### config.mk
export PLATFORM = ihp-sg13g2
export DESIGN_NAME = maze_frame_source
export DESIGN_NICKNAME = d
export VERILOG_FILES = /design/src/rtl/maze_video_pkg.sv /design/src/rtl/video_blank_timer.sv /design/src/rtl/maze_frame_source.sv
export SDC_FILE = /design/constraint.sdc
export NUM_CORES = 1
export LEC_CHECK = 0
export ABC_AREA = 1
export BUFFER_PORTS_ARGS = -buffer_cell sg13g2_buf_2
export CAP_MARGIN = 10
export CORE_MARGIN = 20
export CORE_UTILIZATION = 41
export DETAILED_ROUTE_END_ITERATION = 7
export PLACE_DENSITY_LB_ADDON = 0.15
export SLEW_MARGIN = 25
export SYNTH_ARGS = -nofsm -noshare
export SYNTH_HDL_FRONTEND = slang
export SYNTH_SLANG_ARGS = --single-unit
### constraint.sdc
create_clock -name clk -period 2 [get_ports clk]
set_clock_uncertainty 0.05 [all_clocks]
set_input_delay 0.1 -clock clk [delete_from_list [all_inputs] [get_ports clk]]
set_output_delay 0.1 -clock clk [all_outputs]
set_load 0.01 [all_outputs]
### src/rtl/maze_video_pkg.sv
// Shared types and default geometry for the maze video source and path-finder.
package maze_video_pkg;

    typedef enum logic [1:0] {IDLE, VBLANK, ACTIVE, HBLANK} video_state_t;

    localparam int MAZE_H_ACTIVE = 702;
    localparam int MAZE_V_ACTIVE = 288;
    localparam int SCAN_ROW      = 16;
    localparam int END_ROW       = MAZE_V_ACTIVE - 1;
    localparam int END_COL       = MAZE_H_ACTIVE - 1;
    localparam int BIN_THRESHOLD = 150;

    function automatic int unsigned pixel_index(input int unsigned row, input int unsigned col);
        return row * MAZE_H_ACTIVE + col;
    endfunction

endpackage

### src/rtl/video_blank_timer.sv
// Loadable down-counter; done is high for the single cycle the count reaches zero.
module video_blank_timer #(
    parameter int W = 8
) (
    input  logic         clk,
    input  logic         reset,
    input  logic         load,
    input  logic [W-1:0] load_val,
    output logic         done
);

    logic [W-1:0] count;
    logic         busy;

    assign done = busy && (count == '0);

    always_ff @(posedge clk) begin
        if (reset) begin
            count <= '0;
            busy  <= 1'b0;
        end else if (load) begin
            count <= load_val;
            busy  <= 1'b1;
        end else if (done) begin
            busy  <= 1'b0;
        end else if (busy) begin
            count <= count - W'(1);
        end
    end

endmodule

### src/rtl/maze_frame_source.sv
// Raster-order frame reader producing a blanked, framed 8-bit video stream.
module maze_frame_source
    import maze_video_pkg::*;
#(
    parameter int H_ACTIVE = MAZE_H_ACTIVE,
    parameter int V_ACTIVE = MAZE_V_ACTIVE,
    parameter int H_BLANK  = 32,
    parameter int V_BLANK  = 64,
    parameter int ADDR_W   = 20
) (
    input  logic              clk,
    input  logic              reset,
    input  logic              enable,
    output logic              mem_rd_en,
    output logic [ADDR_W-1:0] mem_addr,
    input  logic [7:0]        mem_rdata,
    output logic              video_frame_valid,
    output logic              video_line_valid,
    output logic              video_data_valid,
    output logic [7:0]        video_data_out,
    output logic [ADDR_W-1:0] video_address,
    input  logic              video_data_ready,
    output logic              ready_err,
    output logic [9:0]        frame_count
);

    localparam int HW = (H_ACTIVE > 1) ? $clog2(H_ACTIVE) : 1;
    localparam int VW = (V_ACTIVE > 1) ? $clog2(V_ACTIVE) : 1;
    localparam int TW = $clog2(((H_BLANK > V_BLANK) ? H_BLANK : V_BLANK) + 1);

    localparam logic [HW-1:0] H_LAST = HW'(H_ACTIVE - 1);
    localparam logic [VW-1:0] V_LAST = VW'(V_ACTIVE - 1);
    localparam logic [TW-1:0] H_LOAD = TW'(H_BLANK - 1);
    localparam logic [TW-1:0] V_LOAD = TW'(V_BLANK - 1);

    video_state_t  state;
    logic [HW-1:0] h;
    logic [VW-1:0] v;
    logic          tmr_load;
    logic [TW-1:0] tmr_val;
    logic          tmr_done;
    logic          in_frame;

    // The timer is loaded on the same edge the FSM enters a blanking state.
    always_comb begin
        tmr_load = 1'b0;
        tmr_val  = V_LOAD;
        case (state)
            IDLE:    tmr_load = enable;
            ACTIVE:  if (h == H_LAST) begin
                         tmr_load = 1'b1;
                         tmr_val  = H_LOAD;
                     end
            HBLANK:  tmr_load = tmr_done && (v == V_LAST) && enable;
            default: tmr_load = 1'b0;
        endcase
    end

    video_blank_timer #(.W(TW)) u_blank_timer (
        .clk      (clk),
        .reset    (reset),
        .load     (tmr_load),
        .load_val (tmr_val),
        .done     (tmr_done)
    );

    always_ff @(posedge clk) begin
        if (reset) begin
            state     <= IDLE;
            h         <= '0;
            v         <= '0;
            mem_rd_en <= 1'b0;
            mem_addr  <= '0;
        end else begin
            case (state)
                IDLE: if (enable) state <= VBLANK;
                VBLANK: if (tmr_done) begin
                    state     <= ACTIVE;
                    h         <= '0;
                    v         <= '0;
                    mem_rd_en <= 1'b1;
                    mem_addr  <= '0;
                end
                ACTIVE: if (h == H_LAST) begin
                    state     <= HBLANK;
                    mem_rd_en <= 1'b0;
                end else begin
                    h         <= h + HW'(1);
                    mem_addr  <= mem_addr + ADDR_W'(1);
                end
                HBLANK: if (tmr_done) begin
                    if (v < V_LAST) begin
                        state     <= ACTIVE;
                        v         <= v + VW'(1);
                        h         <= '0;
                        mem_rd_en <= 1'b1;
                        mem_addr  <= mem_addr + ADDR_W'(1);
                    end else begin
                        state <= enable ? VBLANK : IDLE;
                    end
                end
                default: state <= IDLE;
            endcase
        end
    end

    assign in_frame       = (state == ACTIVE) || (state == HBLANK);
    assign video_data_out = mem_rdata;

    // Controls are delayed one stage so they line up with the synchronous read data.
    always_ff @(posedge clk) begin
        if (reset) begin
            video_frame_valid <= 1'b0;
            video_line_valid  <= 1'b0;
            video_data_valid  <= 1'b0;
            video_address     <= '0;
            ready_err         <= 1'b0;
            frame_count       <= '0;
        end else begin
            video_frame_valid <= in_frame;
            video_line_valid  <= mem_rd_en;
            video_data_valid  <= mem_rd_en;
            video_address     <= mem_addr;
            if (video_frame_valid && !in_frame) frame_count <= frame_count + 10'd1;
            if (video_data_valid && !video_data_ready) ready_err <= 1'b1;
        end
    end

endmodule

==> results_dict.tcl, run 1 <==
set metrics [dict create \
    cp.required_ns 2.16 \
    fin_cells 612 \
    clock.fmax_ghz 0.579 \
    drt_wl_total_um 11400 \
    drive_above_1_share_pct 16.5 \
    r2r_start "u_blank_timer.count[2]" \
    syn_inst 445 \
    setup-tns-final_ns 0 \
    min_period_ns 1.73 \
    slew_viol_final 0 \
    worstSetupEndpointType "flip-flop" \
    syn_area_um2 7020 \
    placementRows 33 \
    cp_max_fo 8 \
    antennaDiodeCount 0 \
    rr_worst_depth 13 \
    die_h_um 171 \
    path_class "reg2reg" \
    ios 75 \
    synthFlopType "dfrbpq_1" \
    place_hpwl_um 8940 \
    drt_first_pass_iters 4 \
    power_leakage_nw 508 \
    drv_fanout 1 \
    dp_slack_ns 0.292 \
    overflow 0 \
    worst_slack_ns 0.272 \
    violations "fanout limit" \
    start_util_pct 43.1 \
    track_usage_pct 5.55 \
    area_delta_synth_final_pct 22.0 \
    holdWs_ns 0.00830 \
    ys_seq_area_share_pct 57.9 \
    antenna_found_initial 0 \
    finalSetupViolCount 0 \
    place_congestion 0.459 \
    dr_total_vias 3034 \
    ys_ff_latch 83 \
    outcome "finished with violations" \
    grt_max_degree 17 \
    avgViaCountPerCell 4.96 \
    ys_types 27 \
    cap_violations 0 \
    peakVddDrop_mv 5.37 \
    h-tree-depth 4 \
    cp.arrival_ns 1.89 \
    cts_sinks 83 \
    final_cell_mix "dfrbpq_1, tiehi, inv_1" \
    tightestPinTransition_ns 0.377 \
    io_buffers 58 \
    dp_cells 581 \
    power_density_nw_per_um2 438 \
    die_w_um 171 \
    cts_tree "built" \
    cp-start-kind "flip-flop" \
    numCtsBuffers 17 \
    dieArea_um2 29200 \
    tap_cells 0 \
    hold_viol 0 \
    min_to "state[0]" \
    fin_crit_sh_pct 86.4 \
    whs_path_depth 5 \
    core_um2 16300 \
    num-nets-final 613 \
    clkTransAtPathRegs_ns 0.04 \
    root_buffer "buf_4" \
    drt_iter0_markers 118 \
    r2r_slack_ns 0.27 \
    r2r-end "mem_addr[7]" \
    rsz0062_at_grt "false" \
    clk_latency_ns 0.34 \
    hp-class "in2reg" \
    grt_pass1_vias 3138 \
    avgRoutedWirePerCell_um 18.6 \
    drc 0 \
    antenna_left 0 \
    cts_buffer_depth 2 \
    yosysWarnings 1 \
    synth_area_per_cell_um2 15.8 \
    slew_headroom_pct 85.0 \
    worstHoldStart "enable" \
    grt_pass1_wl_um 18500 \
]
[cell type report]
type / count / area (um^2)
fillers: 971 / 7720
clock inverters: 13 / 70.8
inverters: 68 / 377
multi-input cells: 274 / 2400
flip-flops and latches: 83 / 4070
repair buffers: 74 / 659
clock buffers: 17 / 392
tie cells: 83 / 602
[synth_stat cells, types with 2 or more instances]
library cell  count  area share (%)
nand4_1           7             1.1
a21oi_1          44             5.7
buf_4             2            0.41
and2_1            2            0.26
nor3_2            5             1.2
inv_1            66             5.1
o21ai_1          14             1.8
buf_1            15             1.6
nand2b_1          5            0.65
xnor2_1           4            0.83
nand2_2           8             1.2
nor2_2            5            0.78
nand3_1           8             1.0
nand2_1          42             4.3
dfrbpq_1         83              58
nor2b_1          11             1.4
nor3_1           35             4.5
nor2_1           77             8.0
nor2b_2           4            0.72
[per-layer routing]
metal | vias up | routed length [um] | global-route usage (%)
Metal2 | 1285 | 6350 | 13.9
Metal3 | 40 | 4930 | 8.82
Metal5 | - | 7 | 0
Metal4 | 2 | 113 | 0.0315
Metal1 | 1707 | - | -
[repair_timing]
item                                   CTS  global route
setup buffers                            0             0
resized for setup                        0             0
endpoints found under the hold margin    1             0
hold buffers                             1             0
[where the power goes]
group          internal [mW]  total, mW  switching, mW
Combinational          0.100      0.314          0.214
Clock                  0.622       1.06          0.442
Sequential              2.33       2.37         0.0379
[sequential cells by signal, indices dropped and copies added, names as in the netlist]
signal               cells
frame_count             10
h                       10
mem_addr                20
mem_rd_en                1
ready_err                1
state                    2
u_blank_timer.busy       1
u_blank_timer.count      7
v                        9
video_address           20
video_data_valid         1
video_frame_valid        1
[worst max-delay path by stage]
stage,from,to,slack [ns]
after detailed placement,u_blank_timer.count[2],mem_addr[7],0.29
after global routing,u_blank_timer.count[2],mem_addr[9],0.12
final,u_blank_timer.count[2],mem_addr[7],0.27
after global placement,u_blank_timer.count[2],mem_addr[7],0.33
after floorplan,mem_addr[1],mem_addr[19],0.60
after CTS,u_blank_timer.count[2],mem_addr[7],0.27
[cell families (layout without fill, tap and decap cells)]
kind of cell,Yosys count,count (layout),synth area share [%]
xor gates and xnor gates,5,5,1.03
buffers and inverters,87,172,7.80
DFF,83,83,57.9
other,1,83,0.103
AOI/OAI and AO/OA,58,58,7.49
and+or+nand+nor,211,211,25.7
[worst max-delay path, stage by stage, from the launching register on]
cell	delay, ns
dfrbpq_1	0.21
nor3_2	0.12
nand3_1	0.15
nor2_2	0.12
nand2_2	0.07
nand2_1	0.07
nand2_1	0.14
buf_1	0.16
buf_4	0.13
nor2_2	0.08
nand2_2	0.08
nor2_1	0.09
nor2_1	0.05
nor3_1	0.07
[through the flow]
step                      area (um^2)  util, %  power, mW
final                            8570     52.6       3.75
after CTS                        8570     52.6       3.79
after detailed placement         8090     49.7       2.71
after global routing             8570     52.6       3.90
after global placement           8090     49.7       2.71
after floorplan                  7620        -       2.64
No activity file was read; power rests on OpenSTA's default activity.
==> run 2, diff against run 1 <==
--- a/config.mk
+++ b/config.mk
@@ -15,4 +15,5 @@
 export SLEW_MARGIN = 25
 export SYNTH_ARGS = -nofsm -noshare
 export SYNTH_HDL_FRONTEND = slang
+export SYNTH_HIERARCHICAL = 1
 export SYNTH_SLANG_ARGS = --single-unit
==> results_dict.tcl, run 2 <==
set metrics [dict create \
    power_density_nw_per_um2 504 \
    power_leakage_nw 503 \
    finalSetupViolCount 0 \
    start_util_pct 42.9 \
    die_w_um 170 \
    synth_top_area_share_pct 58.6 \
    fillCellCount 925 \
    grt_pass1_vias 3172 \
    syn_inst 443 \
    placementRows 33 \
    synthFlopType "dfrbpq_1" \
    dieArea_um2 28900 \
    top_regs "mem_addr (20), video_address (20)" \
    cp-start-kind "flip-flop" \
    drt_first_pass_iters 4 \
    synth_top_area_cell "dfrbpq_1" \
    drc 0 \
    core_um2 16200 \
    cp.required_ns 2.17 \
    ys_seq_area_share_pct 58.6 \
    yosysWarnings 4 \
    clkTransAtPathRegs_ns 0.03 \
    drt_iter0_markers 99 \
    ys_top_cells_by_count "dfrbpq_1, nor2_1, inv_1, nand2_1, nor3_1" \
    syn_area_um2 6940 \
    dp_cells 588 \
    cp_max_fo 4 \
    dr_total_vias 3115 \
    hold_viol 0 \
    track_usage_pct 5.75 \
    regArea_um2 4070 \
    peakVddDrop_mv 7.25 \
    numCtsBuffers 17 \
    multi_input_area_um2 2430 \
    place_hpwl_um 9140 \
    die_h_um 170 \
    worstSetupEndpointType "flip-flop" \
    worst-path-buf-inv 1 \
    final_cell_mix "tiehi, dfrbpq_1, nor2_1" \
    synth_area_leaders "dfrbpq_1, nor2_1, nor3_1" \
    clk_latency_ns 0.34 \
    hp-class "in2out" \
    drive_above_1_share_pct 14.7 \
    h-tree-depth 4 \
    min_period_ns 1.86 \
    cp_slowest_cell "dfrbpq_1" \
    placed_area_um2 8100 \
    avgViaCountPerCell 4.98 \
    fin_crit_sh_pct 93.1 \
    drv_fanout 1 \
    antenna_found_initial 0 \
    grt_max_degree 17 \
    synth_most_common_cell "dfrbpq_1" \
    avgRoutedWirePerCell_um 18.8 \
    path_class "reg2reg" \
    slew_viol_final 0 \
    fin_cells 626 \
    violations "fanout limit" \
    tightestPinTransition_ns 0.238 \
    clock.fmax_ghz 0.537 \
    place_congestion 0.484 \
    ys_types 25 \
    slew_headroom_pct 90.5 \
    setup-tns-final_ns 0 \
    crit_top_cell "nor3_2" \
    ios 75 \
    grt_pass1_wl_um 19000 \
    cts_sinks 83 \
    cts_tree "built" \
    crit_chain "nor3_2 > nand4_1 > nor3_2 > nor2_2 > nor2_1 > nand4_1 > nor3_2 > nand3_1 > nor3_2 > buf_1 > nand4_1 > nor2b_1" \
    area_delta_synth_final_pct 24.8 \
    io_buffers 58 \
    final_common_cell "tiehi" \
    overflow 0 \
    antenna_left 0 \
    antennaDiodeCount 0 \
    synth_area_per_cell_um2 15.7 \
    drt_wl_total_um 11700 \
    num-nets-final 627 \
    cts_buffer_depth 2 \
    cap_violations 0 \
    outcome "finished with violations" \
    ys_ff_latch 83 \
    root_buffer "buf_4" \
    max_stage_delay_ns 0.21 \
    tap_cells 0 \
    stdcell_area_um2 8660 \
    cp.arrival_ns 2.03 \
    cp_top_family "simple AND/OR/NAND/NOR gates" \
]
## run 2: final cells by class
type / count / area share (%)
sequential: 83 / 46.9
multi-input combinational: 284 / 28.1
timing repair buffer: 85 / 8.65
tie: 89 / 7.46
clock buffer: 17 / 4.52
inverter: 55 / 3.52
clock inverter: 13 / 0.817
## run 2: kinds of logic (layout without fill, tap and decap cells)
kind of cell,after synthesis,count (layout),share of synthesized area (%)
AND/OR/NAND/NOR,233,233,28.0
flip-flops,83,83,58.6
other,3,89,0.314
AO/OA/AOI/OAI,51,51,6.82
buffers and inverters,73,170,6.30
## run 2: layer usage
| layer | GRT usage (%) | up-vias | wire [um] |
|---|---|---|---|
| Metal1 | - | 1752 | - |
| Metal2 | 14.6 | 1331 | 6700 |
| Metal3 | 9.04 | 32 | 4980 |
| Metal4 | 0.0636 | 0 | 66 |
| Metal5 | 0 | - | 0 |
## run 2: path summary, 6_finish.rpt
check,from,end,slack (ns),depth (start not counted)
hold / removal,mem_rdata[2],video_data_out[2],0.15,0
hold reg to reg,v[8],v[8],0.24,2
setup reg to reg,u_blank_timer/count[1],mem_addr[19],0.14,12
setup / recovery,u_blank_timer/count[1],mem_addr[19],0.14,12
## run 2: worst register-to-register path: stages, from the launching register on
cell and delay, ns:
dfrbpq_1 0.21, nor3_2 0.12, nand4_1 0.21, nor3_2 0.16, nor2_2 0.08, nor2_1 0.07, nand4_1 0.15, nor3_2 0.11
nand3_1 0.14, nor3_2 0.16, buf_1 0.11, nand4_1 0.09, nor2b_1 0.09
## run 2: timing repair
action | in CTS | in global routing
setup buffers | 0 | 5
endpoints found under the setup margin | 0 | 4
gates resized for setup | 0 | 3
hold buffers | 3 | 0
endpoints found under the hold margin | 6 | 0
## run 2: per-stage QoR
| stage | util [%] | power [mW] | setup WS, ns | hold slack (ns) |
|---|---|---|---|---|
| 6_report | 53.6 | 4.37 | 0.137 | 0.150 |
| 5_1_grt | 53.6 | 4.59 | -0.00744 | 0.150 |
| 4_1_cts | 53.3 | 4.38 | 0.00712 | 0.150 |
| 3_5_place_dp | 50.1 | 3.29 | 0.0330 | 0.150 |
| 3_3_place_gp | 50.1 | 3.28 | 0.0871 | 0.150 |
| 2_1_floorplan | - | 3.06 | 0.230 | 0.103 |
## run 2: power by group
group          internal [mW]  switching [mW]
clock network          0.622           0.453
registers               2.42          0.0642
logic                  0.257           0.550
total                   3.30            1.07
